<file path="config.mk">
export PLATFORM = asap7
export DESIGN_NAME = jk_seq_driver
export DESIGN_NICKNAME = d
export VERILOG_FILES = /design/src/rtl/jk_pkg.sv /design/src/rtl/jk_excite.sv /design/src/rtl/jk_seq_driver.sv
export SDC_FILE = /design/constraint.sdc
export NUM_CORES = 1
export LEC_CHECK = 0
export BUFFER_PORTS_ARGS = -buffer_cell BUFx2_ASAP7_75t_R
export CELL_PAD_IN_SITES_DETAIL_PLACEMENT = 0
export CELL_PAD_IN_SITES_GLOBAL_PLACEMENT = 1
export CORE_UTILIZATION = 44
export CORNER = WC
export CTS_BUF_LIST = BUFx16f_ASAP7_75t_R
export CTS_CLUSTER_DIAMETER = 40
export DETAILED_ROUTE_END_ITERATION = 8
export PLACE_DENSITY_LB_ADDON = 0.1
export SLEW_MARGIN = 10
export SYNTH_ARGS = -nofsm -noshare
export SYNTH_HDL_FRONTEND = slang
export SYNTH_HIERARCHICAL = 1
export SYNTH_MINIMUM_KEEP_SIZE = 0
export SYNTH_SLANG_ARGS = --single-unit
</file>
<file path="constraint.sdc">
# times in ps, capacitances in fF
create_clock -name clk -period 575 [get_ports clk]
set_input_delay 28.75 -clock clk [delete_from_list [all_inputs] [get_ports clk]]
set_output_delay 28.75 -clock clk [all_outputs]
set_load 2 [all_outputs]
</file>
<file path="src/rtl/jk_pkg.sv">
// Shared encodings for the JK sequence driver: FSM states and j/k excitation codes.
package jk_pkg;

  localparam logic [1:0] ST_IDLE  = 2'd0;
  localparam logic [1:0] ST_SYNC  = 2'd1;
  localparam logic [1:0] ST_DRIVE = 2'd2;
  localparam logic [1:0] ST_DRAIN = 2'd3;

  // {j,k} pairs
  localparam logic [1:0] JK_HOLD = 2'b00;
  localparam logic [1:0] JK_SET  = 2'b10;
  localparam logic [1:0] JK_RST  = 2'b01;
  localparam logic [1:0] JK_TGL  = 2'b11;

endpackage

</file>
<file path="src/rtl/jk_excite.sv">
// Combinational j/k excitation needed to move a JK flop from q_now_i to q_next_i.
module jk_excite
  import jk_pkg::*;
(
  input  logic       q_now_i,
  input  logic       q_next_i,
  input  logic       use_toggle_i,
  output logic [1:0] jk_o
);

  always_comb begin
    jk_o = JK_HOLD;
    if (q_now_i != q_next_i) begin
      if (use_toggle_i) jk_o = JK_TGL;
      else              jk_o = q_next_i ? JK_SET : JK_RST;
    end
  end

endmodule

</file>
<file path="src/rtl/jk_seq_driver.sv">
// Plays a WIDTH-bit target pattern into an external JK flop, LSB first, and
// counts mismatches between the fed-back q and the intended sequence.
//
// state | meaning
// IDLE  | j=k=0, pat_ready=1, waiting for a pattern
// SYNC  | one cycle, captures the flop's current q as the starting point
// DRIVE | WIDTH cycles, one bit of excitation per cycle
// DRAIN | two cycles, lets the last checks land, then pulses done
module jk_seq_driver
  import jk_pkg::*;
#(
  parameter int WIDTH      = 8,
  parameter int USE_TOGGLE = 0,
  parameter int CNT_W      = 6
) (
  input  logic             clk,
  input  logic             rst,
  input  logic             pat_valid,
  input  logic [WIDTH-1:0] pat_data,
  output logic             pat_ready,
  output logic             j,
  output logic             k,
  input  logic             q_fb,
  output logic             busy,
  output logic             done,
  output logic             match,
  output logic [CNT_W-1:0] err_cnt
);

  localparam int IDX_W = (WIDTH > 1) ? $clog2(WIDTH) : 1;
  localparam logic [IDX_W-1:0] IDX_LAST = IDX_W'(WIDTH - 1);

  logic [1:0]       state_q,   state_d;
  logic [WIDTH-1:0] shreg_q,   shreg_d;
  logic [IDX_W-1:0] idx_q,     idx_d;
  logic             q_model_q, q_model_d;
  logic [1:0]       jk_q,      jk_d;
  logic [1:0]       exp_q,     exp_d;
  logic [1:0]       chk_v_q,   chk_v_d;
  logic [CNT_W-1:0] err_cnt_q, err_cnt_d;
  logic             done_q,    done_d;
  logic             match_q,   match_d;
  logic             drain_q,   drain_d;

  logic       bit_cur;
  logic [1:0] jk_exc;

  assign bit_cur = shreg_q[idx_q];

  jk_excite u_excite (
    .q_now_i      (q_model_q),
    .q_next_i     (bit_cur),
    .use_toggle_i (USE_TOGGLE != 0),
    .jk_o         (jk_exc)
  );

  always_comb begin
    state_d   = state_q;
    shreg_d   = shreg_q;
    idx_d     = idx_q;
    q_model_d = q_model_q;
    jk_d      = JK_HOLD;
    exp_d     = {exp_q[0], bit_cur};
    chk_v_d   = {chk_v_q[0], 1'b0};
    err_cnt_d = err_cnt_q;
    done_d    = 1'b0;
    match_d   = match_q;
    drain_d   = drain_q;

    // Stage 1 holds the bit the flop is being asked to reach; stage 2 lines it up with q_fb.
    if (chk_v_q[1] && (q_fb != exp_q[1]) && (err_cnt_q != '1))
      err_cnt_d = err_cnt_q + CNT_W'(1);

    case (state_q)
      ST_IDLE: begin
        if (pat_valid) begin
          shreg_d   = pat_data;
          idx_d     = '0;
          err_cnt_d = '0;
          state_d   = ST_SYNC;
        end
      end
      ST_SYNC: begin
        q_model_d = q_fb;
        state_d   = ST_DRIVE;
      end
      ST_DRIVE: begin
        jk_d       = jk_exc;
        chk_v_d[0] = 1'b1;
        q_model_d  = bit_cur;
        idx_d      = idx_q + IDX_W'(1);
        if (idx_q == IDX_LAST) begin
          drain_d = 1'b0;
          state_d = ST_DRAIN;
        end
      end
      default: begin
        if (drain_q) begin
          done_d  = 1'b1;
          match_d = (err_cnt_d == '0);
          state_d = ST_IDLE;
        end else begin
          drain_d = 1'b1;
        end
      end
    endcase
  end

  always_ff @(posedge clk) begin
    if (rst) begin
      state_q   <= ST_IDLE;
      shreg_q   <= '0;
      idx_q     <= '0;
      q_model_q <= 1'b0;
      jk_q      <= JK_HOLD;
      exp_q     <= '0;
      chk_v_q   <= '0;
      err_cnt_q <= '0;
      done_q    <= 1'b0;
      match_q   <= 1'b0;
      drain_q   <= 1'b0;
    end else begin
      state_q   <= state_d;
      shreg_q   <= shreg_d;
      idx_q     <= idx_d;
      q_model_q <= q_model_d;
      jk_q      <= jk_d;
      exp_q     <= exp_d;
      chk_v_q   <= chk_v_d;
      err_cnt_q <= err_cnt_d;
      done_q    <= done_d;
      match_q   <= match_d;
      drain_q   <= drain_d;
    end
  end

  assign pat_ready = (state_q == ST_IDLE);
  assign busy      = (state_q != ST_IDLE);
  assign j         = jk_q[1];
  assign k         = jk_q[0];
  assign done      = done_q;
  assign match     = match_q;
  assign err_cnt   = err_cnt_q;

endmodule

</file>
* Word level (Yosys, flattened, before mapping)
Cells that the tools add are included.
W data, S select, Z words.
** Word-level totals
- Register bits :: 29
- Latch bits :: 0
- Bits in writable memories :: 0
- ROM bits :: 0
- Input bits :: 12
- Output and inout port bits :: 12
- Memories kept :: 0
** Operators by class
- $add $sub $neg :: 2
- $mul :: 0
- Divide/modulo/power cells :: 0
- $lt $le $gt $ge :: 1
- Equal/unequal tests :: 8
- Shift-type cells :: 0
- Muxes and demuxes :: 17
- Bitwise operators :: 4
- Reductions and logical operators :: 17
** Operators by type and width (number)
- $mux W6 :: 3
- $mux W2 :: 4
- $reduce_and A2 Y1 :: 4
- $add A6 B1 Y6 const B :: 1
- $logic_not A6 Y1 :: 1
- $ne A6 B6 Y1 const B :: 1
- $pmux W2 S3 :: 1
- $pmux W3 S2 :: 1
- $reduce_bool A2 Y1 :: 3
- $reduce_or A3 Y1 :: 2
- $lt A3 B4 Y1 const B :: 1
- $mux W1 :: 4
- $ne A2 B2 Y1 const B :: 2
- $not A1 Y1 :: 4
- $pmux W1 S2 :: 2
- $reduce_bool A4 Y1 :: 1
- $reduce_or A4 Y1 :: 1
- $add A3 B1 Y3 const B :: 1
- $bmux W1 S3 :: 1
- $eq A3 B3 Y1 const B :: 1
- $mux W3 :: 1
- $reduce_and A3 Y1 :: 1
- $eq A2 B1 Y1 const B :: 1
- $eq A2 B2 Y1 const B :: 1
- other kinds (4) :: 6

* Longest topological paths before layout
Gate-level depths: netlist (run 1).
- Depth after elaboration :: 6
- Mapped depth :: 9

* Cells and area by module
Netlist (run 1), hierarchy kept.
** Modules (own cells, without submodules)
- jk_seq_driver :: times used 1, cells an instance 157, area each 20.281 µm²
- jk_excite :: times used 1, cells an instance 5, area each 0.496 µm²

* Worst setup path before layout (run 1)
No wires, ideal clock.
- Kind :: register to register
- Start point :: register idx_q[1]
- End point :: register jk_q[1]
- Arrival :: 412.6 ps
- Data required time :: 566.4 ps
- Setup slack :: 153.8 ps
- Stages on the path, launching flop included :: 10
- Period minus slack after synthesis :: 421.2 ps
- Cell sequence :: DFFHQNx1 BUFx2 NAND2x1 OA211x2 OR3x1 NAND2x1 INVx1 AND2x4 AO21x2 AND2x2
** Between the ends
- Cells in the longest elaborated chain, start to end :: 5
- Elaborated cells on any way between the ends :: 6
** RTL lines
- from (decl) :: line jk_seq_driver.sv:35 : logic [IDX_W-1:0] idx_q, idx_d;
- from (signal assigned) :: line jk_seq_driver.sv:125 : idx_q <= idx_d;
- $bmux W1 S3 (*) :: line jk_seq_driver.sv:48 : assign bit_cur = shreg_q[idx_q];
- $mux W1 (implied by the code) (*) :: line jk_seq_driver.sv:48
- named net bit_cur :: line jk_seq_driver.sv:45 : logic bit_cur;
- $ne A1 B1 Y1 :: line jk_excite.sv:13 : if (q_now_i != q_next_i) begin
- $not A1 Y1 (no source line)
- $reduce_or A3 Y1 (no source line)
- to (signal assigned) :: line jk_seq_driver.sv:127 : jk_q <= jk_d;
- to (decl) :: line jk_seq_driver.sv:37 : logic [1:0] jk_q, jk_d;
Mark *: on every way through the listed nets, which the timed path passes. The rest lies on a longest branch. The select of a mux whose other input is x is not followed.
A chain may end at the register's enable or synchronous reset.

* Final worst setup path (run 1)
Ends and elaborated chain as after synthesis.

==> flow_summary.json, run 1 <==
{
  "outcome": "completed",
  "critPathLaunchType": "flop",
  "r2r_end": "jk_q[1]",
  "switching_share": 0.2094,
  "max-vdd-ir-drop_v": 0.001669,
  "dr.pass1.iters": 3,
  "grt_max_degree": 14,
  "required_ps": 623,
  "synthDistinctLibCells": 31,
  "tns_ps": 0,
  "startpoint": "idx_q[1]",
  "drc_errors": 0,
  "leakage_nw": 314.9,
  "cp.depth": 8,
  "cpMostUsedCell": "NAND2x1",
  "wl_um": 329,
  "numCtsBuffers": 5,
  "postSynthCellCount": 162,
  "areaGrowthSynthToFinish_pct": 18.11,
  "start_util": 0.4524,
  "place_inst": 220,
  "clk_pin_slew_ps": 13,
  "grt_pass1_vias": 1244,
  "antenna_cells": 0,
  "hpwl_um": 250.3,
  "clock.fmax_mhz": 2288,
  "first_iter_violations": 34,
  "path_cells": "NAND2x1, OA211x2, OR3x1, NAND2x1, INVx1, AND2x4, AO21x2, AND2x2",
  "whs_path_depth": 2,
  "port_buffers": 23,
  "grt_first_pass_wirelength_um": 557,
  "postCtsSetupRepairBufs": 0,
  "fin_crit_ps": 437.0,
  "internal-power_uw": 115.0,
  "syn_avg_cell_area_sq_um": 0.1282,
  "nets": 189,
  "post-synth-top-area-cell": "DFFHQNx1",
  "cp.arrival_ps": 485,
  "synthTopCellsByArea": "DFFHQNx1 (41%), OA211x2 (8.4%), NAND2x1 (5.9%)",
  "clock_tree.root_cell": "BUFx16f",
  "postCtsHoldBufs": 0,
  "cap_violations": 0,
  "hold_violations": 0,
  "die_y_um": 8.871,
  "layout-drive-gt1-share": 0.4157,
  "yosysWarningCount": 33,
  "power_density_nw_per_um2": 5947,
  "clk_latency_ps": 54,
  "die_area_sq_um": 78.69,
  "seqPwrFrac": 0.363,
  "synth_top_area_frac": 0.4070,
  "worst_pin_slew_ps": 151.0,
  "cts_buffer_depth": 2,
  "synth_comb_area_leader": "simple AND/OR/NAND/NOR gates",
  "rr_startpoint": "idx_q[1]",
  "clock-sinks": 29,
  "maxSlewHeadroom": 0.5280,
  "post_drt_wl_per_cell_um": 1.443,
  "htree_levels": 2,
  "vias": 1265,
  "netlist_area_sq_um": 20.78,
  "criticalPathCategory": "reg -> reg",
  "cts_resized": 0,
  "setup_viol": 0,
  "ios": 24,
  "setup.worst_path.end_class": "flop",
  "r2r_cells": 8,
  "drt.antenna.violating_nets": 0,
  "drv_slew": 0,
  "rows": 25,
  "cts_tree": "done",
  "fin_crit_sh": 0.7601,
  "skew_ps": 2.541,
  "final_cells": 228,
  "viasPerCell": 5.548,
  "dieWidth_um": 8.871,
  "ys_seq_elements": 29,
  "cp.buffers_inverters": 1,
  "rsz0062_at_grt": "no",
  "power.total_uw": 145.9,
  "p_sw_uw": 30.56,
  "final_common_cell": "DFFHQNx1",
  "synth_compound_area_frac": 0.1558,
  "slowest_stage": "DFFHQNx1",
  "worstHoldPathType": "in -> reg",
  "p_clk_frac": 0.537,
  "grt_use_total": 0.05732,
  "grt-ovfl-total": 0,
  "place_congestion": 0.4990,
  "slowest_delay_ps": 136,
  "synthAdderAreaFrac": 0,
  "coreArea_sq_um": 45.93,
  "cpLargestDelayFamily": "simple AND/OR/NAND/NOR gates",
  "layout_common_cells": "DFFHQNx1 (29), INVx1 (23), BUFx2 (23)",
  "critPathCapture": "jk_q[1]",
  "synthSimpleGateAreaFrac": 0.2695,
  "synth-xor-area-share": 0.03930,
  "crit_fanout": 12,
  "combPwrFrac": 0.100,
  "ys_seq_area_frac": 0.4070,
  "reg2reg_slack_ps": 138
}
-- registers in the layout (all words and copies together), names as in the netlist, 2 cells and up --
name,flops
shreg_q,8
idx_q,3
jk_q,2
exp_q,2
state_q,2
chk_v_q,2
err_cnt,6
-- synth_stat cells --
library cell	number
NOR3x1	2
AND2x2	6
AND4x1	2
INVx1	23
DFFHQNx1	29
AND2x4	1
AO32x1	1
AO21x1	2
XNOR2x1	1
BUFx2	12
TIELOx1	1
XOR2x2	1
INVx5	1
NAND2x1	14
AO211x2	1
OR2x2	7
OR4x1	2
AND3x1	6
NOR2x1	9
OAI22x1	1
NAND2x2	2
OA211x2	15
BUFx6f	4
XNOR2x2	3
INVx2	1
AOI211x1	1
OA21x2	2
NOR2x2	1
OR3x1	7
AOI21x1	2
AO21x2	2
-- metal layers --
metal,wire length [um],share of wire,GRT usage,up-vias
M4,21,0.064,0.02643,18
M1,-,-,-,539
M2,134,0.41,0.1198,663
M7,0,0,0,-
M6,0,0,0,0
M5,12,0.036,0.02602,0
M3,160,0.49,0.1086,45
-- cell families after synthesis --
group                  count (synthesis)
buffers and inverters                 41
AO/OA/AOI/OAI                         27
XOR/XNOR                               5
other                                  1
flip-flops                            29
AND/OR/NAND/NOR                       59
-- worst register-to-register path, stage delays in order (launching register included) --
cell and delay, ps:
DFFHQNx1 136, NAND2x1 25, OA211x2 59, OR3x1 53, NAND2x1 31, INVx1 26, AND2x4 34, AO21x2 37
AND2x2 30
-- metrics by stage --
step | cell area, sq um | worst slack [ps] | util | hold WS, ps
detailed placement | 22.50 | 140.2 | 0.4898 | 73.14
floorplan | 20.82 | 153.8 | - | 23.59
global route | 24.54 | 126.4 | 0.5343 | 25.57
finish | 24.54 | 138.0 | 0.5343 | 26.57
global placement | 22.50 | 147.0 | 0.4898 | 73.48
CTS | 24.54 | 138.1 | 0.5343 | 25.84
-- power by group through the flow --
stage	Combinational, mW	Clock [mW]	Sequential (mW)
floorplan	0.0151	0	0.0531
global placement	0.0145	0	0.0540
detailed placement	0.0147	0	0.0540
CTS	0.0148	0.0791	0.0529
global route	0.0155	0.0808	0.0530
finish	0.0146	0.0784	0.0529
-- layout make-up --
cell class	instances	area (sq um)
Multi-Input combinational cell	91	9.652
Clock buffer	6	1.925
Clock inverter	2	0.1166
Timing Repair Buffer	23	1.677
Sequential cell	29	8.456
Fill cell	250	21.39
Inverter	25	1.166
Tap cell	50	1.458
Tie cell	2	0.08748
-- how the worst min path moves through the flow --
stage / from / to
global route: pat_data[4] / shreg_q[4]
floorplan: rst / done
global placement: chk_v_q[0] / chk_v_q[1]
detailed placement: chk_v_q[0] / chk_v_q[1]
CTS: pat_data[1] / shreg_q[1]
finish: pat_data[0] / shreg_q[0]
No activity file was read; power rests on OpenSTA's default activity.
==> run 2: changes to the inputs <==
==> constraint.sdc (replaced) <==
# times in ps, capacitances in fF
create_clock -name clk -period 440 [get_ports clk]
set_input_delay 22 -clock clk [delete_from_list [all_inputs] [get_ports clk]]
set_output_delay 22 -clock clk [all_outputs]
set_load 2 [all_outputs]
==> run 2 against run 1 <==
  * Register-to-register slack worse by 110 ps
  * Fmax is 6.1% higher
  * Wire length is 1.8% lower
  * Sequential power grew 30%
  * Critical endpoint unchanged
  * Largest power group unchanged
==> flow_summary.json, run 2 (synthesis gave the netlist of run 1 again) <==
{
  "crit_fanout": 5,
  "drt.antenna.violating_nets": 0,
  "cts_tree": "done",
  "setup.worst_path.end_class": "flop",
  "post_drt_wl_per_cell_um": 1.392,
  "rsz0062_at_grt": "no",
  "tns_ps": 0,
  "cts_buffer_depth": 2,
  "reg2reg_slack_ps": 28,
  "wl_um": 323,
  "r2r_end": "jk_q[1]",
  "criticalPathCategory": "reg -> reg",
  "rows": 25,
  "required_ps": 487,
  "clock-sinks": 29,
  "fin_hold_ws_ps": 20.12,
  "wl_m3_um": 152,
  "worst_pin_slew_ps": 114.3,
  "outcome": "completed",
  "grt-ovfl-total": 0,
  "dieWidth_um": 8.871,
  "clk_latency_ps": 54,
  "postCtsSetupRepairBufs": 0,
  "power_density_nw_per_um2": 7178,
  "cts_resized": 0,
  "final_common_cell": "DFFHQNx1",
  "ios": 24,
  "viasPerCell": 5.444,
  "drv_slew": 0,
  "vias": 1263,
  "areaGrowthSynthToFinish_pct": 18.18,
  "hold_violations": 0,
  "skew_ps": 2.886,
  "coreArea_sq_um": 45.93,
  "place_congestion": 0.4993,
  "whs_path_depth": 2,
  "grt_first_pass_wirelength_um": 537,
  "holdPathEnd": "shreg_q[0]",
  "antenna_cells": 0,
  "largest_register": "shreg_q",
  "leakage_nw": 314.3,
  "min_from": "pat_data[0]",
  "placed_area_sq_um": 22.82,
  "maxSlewHeadroom": 0.6429,
  "first_iter_violations": 9,
  "postCtsHoldBufs": 0,
  "fin_crit_sh": 0.9361,
  "cap_violations": 0,
  "cp.arrival_ps": 459,
  "stdcell_area_sq_um": 24.55,
  "dr.pass1.iters": 2,
  "start_util": 0.4524,
  "wl_m2_um": 131,
  "maxUsedRoutingLayer": "M5",
  "numCtsBuffers": 5,
  "clock_tree.root_cell": "BUFx16f",
  "grt_max_degree": 14,
  "wl_m4_um": 24,
  "htree_levels": 2,
  "die_y_um": 8.871,
  "die_area_sq_um": 78.69,
  "power.total_uw": 176.2,
  "clock.fmax_mhz": 2428,
  "worstHoldPathType": "in -> reg",
  "layout-drive-gt1-share": 0.4121,
  "rr_startpoint": "idx_q[0]",
  "hpwl_um": 250,
  "nets": 193,
  "layout_common_cells": "DFFHQNx1 (29), INVx1 (26), BUFx2 (25)",
  "clk_pin_slew_ps": 13,
  "max-vdd-ir-drop_v": 0.002749,
  "grt_pass1_vias": 1248,
  "largest_reg_flops": 8,
  "r2r_cells": 8,
  "grt_use_total": 0.05547,
  "critPathLaunchType": "flop",
  "fin_crit_ps": 411.9,
  "port_buffers": 23,
  "setup_viol": 0,
  "drc_errors": 0
}
-- run 2: cell count changes in the layout (fill, tap and decap cells not counted), sizes merged --
cell	delta
BUF	+3
INV	+1
-- run 2: layout make-up --
class	instances	area, sq um
fill	269	21.37
multi-input combinational	91	9.652
sequential	29	8.456
timing repair buffer	27	1.997
clock buffer	5	1.604
tap	50	1.458
inverter	25	1.166
clock inverter	3	0.1312
tie	2	0.08748
-- run 2: how the worst max path moves through the flow --
stage,from,end,slack (ps),cells after the start
global placement,idx_q[1],jk_q[1],37,9
global route,idx_q[0],jk_q[1],13,8
finish,idx_q[0],jk_q[1],28,8
CTS,idx_q[0],jk_q[1],28,8
detailed placement,idx_q[0],jk_q[1],31,8
floorplan,idx_q[1],jk_q[1],19,9
-- run 2: routing by layer --
| layer | track usage | up-vias |
|---|---|---|
| M1 | - | 547 |
| M2 | 0.1091 | 652 |
| M3 | 0.1082 | 47 |
| M4 | 0.02907 | 17 |
| M5 | 0.02547 | 0 |
| M6 | 0 | 0 |
| M7 | 0 | - |
-- run 2: critical path, cell delays in order, from the launching register on --
cell	delay, ps
DFFHQNx1	95
INVx1	37
OA211x2	64
OR3x1	52
NAND2x1	30
INVx1	26
AND2x4	34
AO21x2	36
AND2x2	30
-- run 2: power by group --
part	internal, mW	switching (mW)	total, mW
registers	0.0664	0.00210	0.0686
logic	0.0102	0.00947	0.0199
clock network	0.0620	0.0257	0.0877
-- run 2: metrics by stage --
stage                     utilization  instances  setup WS (ps)
after global placement         0.4968        224          37.43
after CTS                      0.5346        232          27.67
after floorplan                     -        163          18.84
final                          0.5346        232          28.10
after global routing           0.5346        232          13.13
after detailed placement       0.4968        224          30.78
